[config.mk]
export PLATFORM = ihp-sg13g2
export DESIGN_NAME = mod241_stream_ctrl
export DESIGN_NICKNAME = d
export VERILOG_FILES = /design/src/rtl/mod241_pkg.sv /design/src/rtl/mod241_fold.sv /design/src/rtl/mod241_stream_ctrl.sv
export SDC_FILE = /design/constraint.sdc
export NUM_CORES = 1
export LEC_CHECK = 0
export BUFFER_PORTS_ARGS = -buffer_cell sg13g2_buf_2
export CAP_MARGIN = 20
export CORE_UTILIZATION = 60
export CTS_CLUSTER_DIAMETER = 200
export CTS_CLUSTER_SIZE = 8
export DETAILED_ROUTE_END_ITERATION = 10
export GPL_TIMING_DRIVEN = 0
export PLACE_DENSITY = 0.91
export SLEW_MARGIN = 20
export SYNTH_ARGS = -nofsm -noshare
export SYNTH_HDL_FRONTEND = slang
export SYNTH_SLANG_ARGS = --single-unit
[constraint.sdc]
create_clock -name clk -period 3 [get_ports clk]
set_input_delay 0.6 -clock clk [delete_from_list [all_inputs] [get_ports clk]]
set_output_delay 0.6 -clock clk [all_outputs]
set_load 0.01 [all_outputs]
[src/rtl/mod241_pkg.sv]
// Shared constants, state encoding and residue-weight lookup for the mod-241 stream controller.
package mod241_pkg;

  localparam int MOD   = 241;
  localparam int W1    = 15;
  localparam int W2    = 225;
  localparam int ACC_W = 22;

  typedef enum logic [2:0] {
    IDLE,
    ACCUM,
    F1,
    F2,
    F3,
    CORR,
    DONE
  } state_t;

  // 2^(8k) mod 241 repeats with period three: 1, 15, 225.
  function automatic logic [ACC_W-1:0] weight(input logic [1:0] idx);
    case (idx)
      2'd1:    weight = ACC_W'(W1);
      2'd2:    weight = ACC_W'(W2);
      default: weight = ACC_W'(1);
    endcase
  endfunction

endpackage

[src/rtl/mod241_fold.sv]
// One combinational fold step: re-weights the upper accumulator bytes by their residues mod 241.
module mod241_fold
  import mod241_pkg::*;
(
  input  logic [ACC_W-1:0] acc_in,
  output logic [ACC_W-1:0] acc_out
);

  assign acc_out = ACC_W'(acc_in[7:0])
                 + ACC_W'(acc_in[15:8])  * ACC_W'(W1)
                 + ACC_W'(acc_in[21:16]) * ACC_W'(W2);

endmodule

[src/rtl/mod241_stream_ctrl.sv]
// Serial mod-241 reducer: accumulates weighted LSB-first bytes, folds three times, then corrects once.
// Optional early termination via in_last when MOD241_CTRL_LAST_EN is defined.
module mod241_stream_ctrl
  import mod241_pkg::*;
#(
  parameter int NBYTES = 50
) (
  input  logic       clk,
  input  logic       rst_n,
  input  logic       start,
  input  logic       in_valid,
  output logic       in_ready,
  input  logic [7:0] in_data,
`ifdef MOD241_CTRL_LAST_EN
  input  logic       in_last,
`endif
  output logic       out_valid,
  input  logic       out_ready,
  output logic [7:0] out_res,
  output logic       busy
);

  state_t           state, state_nxt;
  logic [ACC_W-1:0] acc;
  logic [ACC_W-1:0] fold_out;
  logic [5:0]       cnt;
  logic [1:0]       widx;
  logic             accept;
  logic             last_byte;
  logic             restart;

  mod241_fold u_fold (
    .acc_in  (acc),
    .acc_out (fold_out)
  );

  assign accept = in_valid && in_ready;

`ifdef MOD241_CTRL_LAST_EN
  assign last_byte = (cnt == 6'(NBYTES - 1)) || in_last;
`else
  assign last_byte = (cnt == 6'(NBYTES - 1));
`endif

  // A new operand may only begin from IDLE or on the DONE output handshake.
  assign restart = start && ((state == IDLE) || ((state == DONE) && out_ready));

  always_ff @(posedge clk) begin
    if (!rst_n) state <= IDLE;
    else        state <= state_nxt;
  end

  always_comb begin
    state_nxt = state;
    in_ready  = 1'b0;
    out_valid = 1'b0;
    busy      = 1'b1;
    case (state)
      IDLE: begin
        busy = 1'b0;
        if (start) state_nxt = ACCUM;
      end
      ACCUM: begin
        in_ready = 1'b1;
        if (accept && last_byte) state_nxt = F1;
      end
      F1:   state_nxt = F2;
      F2:   state_nxt = F3;
      F3:   state_nxt = CORR;
      CORR: state_nxt = DONE;
      DONE: begin
        out_valid = 1'b1;
        if (out_ready) state_nxt = start ? ACCUM : IDLE;
      end
      default: state_nxt = IDLE;
    endcase
  end

  // After three folds acc is at most 330, so a single conditional subtract lands in 0..240.
  always_ff @(posedge clk) begin
    if (!rst_n) begin
      acc     <= '0;
      cnt     <= '0;
      widx    <= '0;
      out_res <= '0;
    end else begin
      if (restart) begin
        acc  <= '0;
        cnt  <= '0;
        widx <= '0;
      end else if (accept) begin
        acc  <= acc + ACC_W'(in_data) * weight(widx);
        cnt  <= cnt + 6'd1;
        widx <= (widx == 2'd2) ? 2'd0 : widx + 2'd1;
      end else if ((state == F1) || (state == F2) || (state == F3)) begin
        acc <= fold_out;
      end
      if (state == CORR)
        out_res <= (acc >= ACC_W'(MOD)) ? 8'(acc - ACC_W'(MOD)) : acc[7:0];
    end
  end

endmodule

# Word level (Yosys, flattened, before mapping)
# Index checks and enable logic that the tools add are counted.
# Widths: inputs -> output; s select.
totals:
  register_bits: 41
  out_inout_bits: 11
  elab_cells: 55
classes:
  n_addsub: 6
  n_mul: 3
  n_lt_le_gt_ge: 1
  eq_ne: 12
  muxes: 16
  n_bitwise: 1
  n_reduce_logical: 11
ops:
  columns: ["cell", "n"]
  rows:
  - ["$mux 22", 5]
  - ["$add 22x14->22", 1]
  - ["$add 22x22->22", 1]
  - ["$ge 22x8->1 const B", 1]
  - ["$mul 8x22->22", 1]
  - ["$pmux 3 s7", 1]
  - ["$pmux 8 s2", 1]
  - ["$mul 6x8->14 const B", 1]
  - ["$add 8x12->13", 1]
  - ["$mul 8x4->12 const B", 1]
  - ["$eq 3x3->1 const B", 3]
  - ["$mux 3", 3]
  - ["$mux 8", 1]
  - ["$sub 8x8->8 const B", 1]
  - ["$add 6x1->6 const B", 1]
  - ["$eq 3x2->1 const B", 2]
  - ["$eq 6x6->1 const B", 1]
  - ["$ne 2x2->1 const B", 3]
  - ["$logic_and 1x1->1", 4]
  - ["$mux 1", 4]
  - ["$eq 3x1->1 const B", 1]
  - ["$logic_not 3->1", 1]
  - ["$logic_or 1x1->1", 3]
  - ["$reduce_and 3->1", 1]
  - ["other kinds (7)", 7]

# Longest topological paths before layout
depth:
  word_depth: 9
  ltp_mapped: 23
  depth_no_buf: 16

# Modules after synthesis
# From an unflattened synthesis, not the netlist that was laid out.
hier_totals:
  hier_cells: 1332
  area_unflattened_um2: 15076.3
modules_own_cells:
  columns: ["module", "instances", "cells_per_inst", "area_per_inst_um2", "seq_area_each_um2"]
  rows:
  - ["mod241_stream_ctrl", 1, 809, 9766.0, 2008.5]
  - ["mod241_fold", 1, 523, 5310.3, 0.0]

# Least setup slack after synthesis
# No wires, ideal clock.
synth_timing:
  path_kind: "input-to-reg"
  startpoint: "in in_data[2]"
  endpoint: "reg acc[19]"
  t_arrival_ns: 2.805
  t_required_ns: 2.878
  slack_ns: 0.073
  path_stages: 18
  cell_sequence: "buf_1 > nand2_1 > nand2_1 > a22oi_1 > xnor2_1 > a221oi_1 > nor2_1 > xnor2_1 > a221oi_1 > nor4_1 > nand4_1 > and4_1 > o21ai_1 > buf_1 > nand2_1 > nor2b_1 > mux2_1 > nor2_1"
synth_via:
  elab_chain_cells: 3
synth_lines:
  columns: ["item", "line", "text"]
  rows:
  - ["start, declared", "mod241_stream_ctrl.sv:13", "input logic [7:0] in_data,"]
  - ["$mul 8x22->22", "mod241_stream_ctrl.sv:92", "acc <= acc + ACC_W'(in_data) * weight(widx);"]
  - ["$add 22x22->22", "mod241_stream_ctrl.sv:92", null]
  - ["$mux 22", "mod241_stream_ctrl.sv:91", "end else if (accept) begin"]
  - ["end signal, assigned", "mod241_stream_ctrl.sv:92", null]
  - ["end signal, assigned", "mod241_stream_ctrl.sv:96", "acc <= fold_out;"]
  - ["end, declared", "mod241_stream_ctrl.sv:24", "logic [ACC_W-1:0] acc;"]
# Every way passes these cells.
# A chain may end at the register's enable or synchronous reset.

# Final worst setup path
layout_timing:
  startpoint: "reg acc[10]"
  endpoint: "reg acc[11]"
layout_via:
  elab_chain_cells: 5
layout_lines:
  columns: ["item", "line", "text"]
  rows:
  - ["$mul 8x4->12", "mod241_fold.sv:10", "+ ACC_W'(acc_in[15:8]) * ACC_W'(W1)"]
  - ["$add 8x12->13", "mod241_fold.sv:10", null]
  - ["$add 22x14->22", "mod241_fold.sv:11", "+ ACC_W'(acc_in[21:16]) * ACC_W'(W2);"]
  - ["$mux 22", "mod241_stream_ctrl.sv:95", "end else if ((state == F1) || (state == F2) || (state == F3)) begin"]
  - ["$mux 22 (*)", "mod241_stream_ctrl.sv:91", null]
# Mark *: on every way between the ends. The rest lies on a longest branch, timed or not. The select of a mux whose other input is x is not followed.

==> qor.yml <==
route:
  routed_wl_um: 56400
  wl_per_cell_um: 34.9
  viasPerCell: 7.94
  dr.pass1.iters: 5
  drc: 0
  drtIter0Drc: 1908
  route.vias.total: 12800
  drtAntennaViolNets: 0
timing:
  fin_ws_ns: -0.772
  finalCritPeriodShare: 1.26
  hold_slack_ns: 0.336
  slew_headroom: 0.793
  rsz0062_at_grt: "yes"
  fmax_ghz: 0.265
  setup_viol: 17
  worst-slew-pin-transition_ns: 0.519
  skew_ns: 0.00367
  slew_viol_final: 0
  drv_fanout: 0
  layout_min_cycle_time_ns: 3.77
  final-hold-violation-count: 0
cells_and_area:
  drive_above_1_share: 0.151
  layout.nets: 1621
  area_growth_pct: 30.6
  fin_area_mm2: 0.0188
  antennaDiodeCount: 0
critical_path:
  required_ns: 3.04
  worstSetupEndpoint: "acc[11]"
  r2r_end: "acc[11]"
  start_kind: "flop"
  crit_cells: 26
  worst_path_max_delay_cell: "dfrbpq_2"
  ff2ff_path_depth: 26
  crit_family: "buffers and inverters"
  crit_type: "flop to flop"
  cp_common_cell: "buf_16"
  path_max_fanout: 8
  rrSetupSlack_ns: -0.77
  cp-startpoint: "acc[10]"
  max_stage_delay_ns: 0.24
  crit_buf_inv: 11
  rr_startpoint: "acc[10]"
  cp-end-kind: "flop"
  worst_ep_arrival_time_ns: 3.81
floorplanning:
  die_w_um: 190
  initial_core_util: 0.617
  rows: 40
  die_area_mm2: 0.0361
  die_y_um: 190
  core_mm2: 0.0234
  io_pins: 24
  taps: 0
clocking:
  clock_sinks: 41
  htreeDepth: 3
  numCtsBuffers: 9
  insertion_delay_ns: 0.18
  cts_buffer_depth: 2
  root_buffer: "buf_8"
  cts_tree: "done"
  clk_pin_slew_ns: 0.03
yosys:
  yosys_warnings: 1
  ys_ff_latch: 41
  synth_top_area_frac: 0.139
  ys.flop_type: "dfrbpq_1"
  synthTopCellsByCount: "nor2_1, o21ai_1, xnor2_1, nand2_1, a21oi_1"
  syn_area_per_cell_um2: 11.5
  synth.distinct_cells: 41
  yosysMostFrequentCell: "nor2_1"
  seq_area_frac_synth: 0.139
  synth_area_leaders: "dfrbpq_1, xnor2_1, o21ai_1"
  netlist_area_mm2: 0.0144
  synthCells: 1251
  yosysTopAreaCell: "dfrbpq_1"
power_and_ir_drop:
  irDropWorstVdd_mv: 2.38
  p_leak_nw: 484
  power_density_mw_per_mm2: 101
outcome:
  outcome: "finished with violations"
  violations: "negative setup slack"
placed_design:
  gp_congestion: 0.512
  numPortBuffers: 16
  dp_hpwl_um: 30100
  post_dp_cell_area_mm2: 0.0154
grt:
  grt_pass1_vias: 9626
  grt_pass1_wl_um: 66500
  overflow: 0
  gr-usage-all-layers: 0.158
  antenna_found_initial: 0
  grt_max_degree: 9
min_path:
  hold_class: "flop to flop"
  min_from: "cnt[5]"
run:
  drv_cap: 0
[logic make-up (layout without fill, tap and decap cells)]
logic type	Yosys count	after routing	synth area share
muxes	17	17	0.0214
AOI/OAI and AO/OA	328	328	0.237
buffers and inverters	167	489	0.115
other	1	41	0.000503
and+or+nand+nor	547	547	0.336
DFF	41	41	0.139
xor gates and xnor gates	150	150	0.151
[worst min-delay path by stage]
| stage | to | depth (start not counted) |
|---|---|---|
| after detailed placement | cnt[3] | 2 |
| after global routing | cnt[3] | 2 |
| after CTS | cnt[5] | 2 |
| final | cnt[5] | 2 |
| after global placement | cnt[5] | 2 |
| after floorplan | cnt[5] | 2 |
[per-layer routing]
layer   share of wire  global-route usage  wire, µm  vias up
Metal3           0.35               0.221     19800     1960
Metal2           0.37               0.394     20600     5605
Metal4           0.26              0.0399     14600      216
Metal1              -                   -         -     5032
Metal5          0.023                   0      1300        -
[per-stage QoR]
stage	setup TNS [ns]	util	std cells	power [mW]	setup WS, ns
finish	-5.60	0.806	1613	1.89	-0.772
global route	-6.63	0.806	1613	1.94	-0.786
CTS	-0.176	0.736	1523	1.69	-0.0644
detailed placement	-10.05	0.660	1385	1.24	-0.890
global placement	-5.02	0.636	1307	1.21	-0.506
floorplan	0	-	1291	1.12	0.0729
[tightest hold or removal path: cells and delay by family, from the launching register on]
kind	cells	cell delay [ns]
xor gates and xnor gates	1	0.08
DFF	1	0.18
and+or+nand+nor	1	0.04
[placed cells by master, fill, tap and decap left out, types with 13 or more instances in the layout]
master      n
nor4_1     14
nand3_1    47
dfrbpq_1   34
buf_1     287
nor2_1    122
and3_1     16
buf_8      43
nand2b_1   29
a21oi_1    70
tiehi      41
xor2_1     32
mux2_1     16
nor2_2     17
a22oi_1    41
buf_16     28
inv_1      46
buf_4      17
and2_1     38
o21ai_1   123
a221oi_1   40
nand2_1    92
or2_1      14
a21o_1     31
nand3b_1   13
nor3_1     34
a21oi_2    19
xnor2_1   118
buf_2      64
nand4_1    22
nor2b_1    33
[timing repair]
action                                  in CTS  in global routing
cloned                                       0                  0
pin swaps                                   81                 78
endpoints found under the setup margin      16                 18
resized for setup                          131                111
hold buffers                                 0                  0
setup buffers                              126                114
[state kept, by name, indices dropped and copies added (netlist names)]
register,flops
acc,22
widx,2
state,3
cnt,6
out_res,8
[final cells by class]
| type | instances | area, µm² |
|---|---|---|
| buffer | 115 | 1700 |
| clock buffer | 9 | 212 |
| clock inverter | 7 | 38.1 |
| fill | 778 | 4530 |
| inverter | 43 | 245 |
| multi-input combinational | 1042 | 11000 |
| sequential | 41 | 2020 |
| tie | 41 | 298 |
| timing repair buffer | 315 | 3280 |
[where the power goes]
group / total (mW) / internal (mW) / switching [mW]
Clock: 0.412 / 0.228 / 0.184
Sequential: 0.758 / 0.752 / 0.00654
Combinational: 0.724 / 0.308 / 0.416
Power figures use the tool's default switching activity.
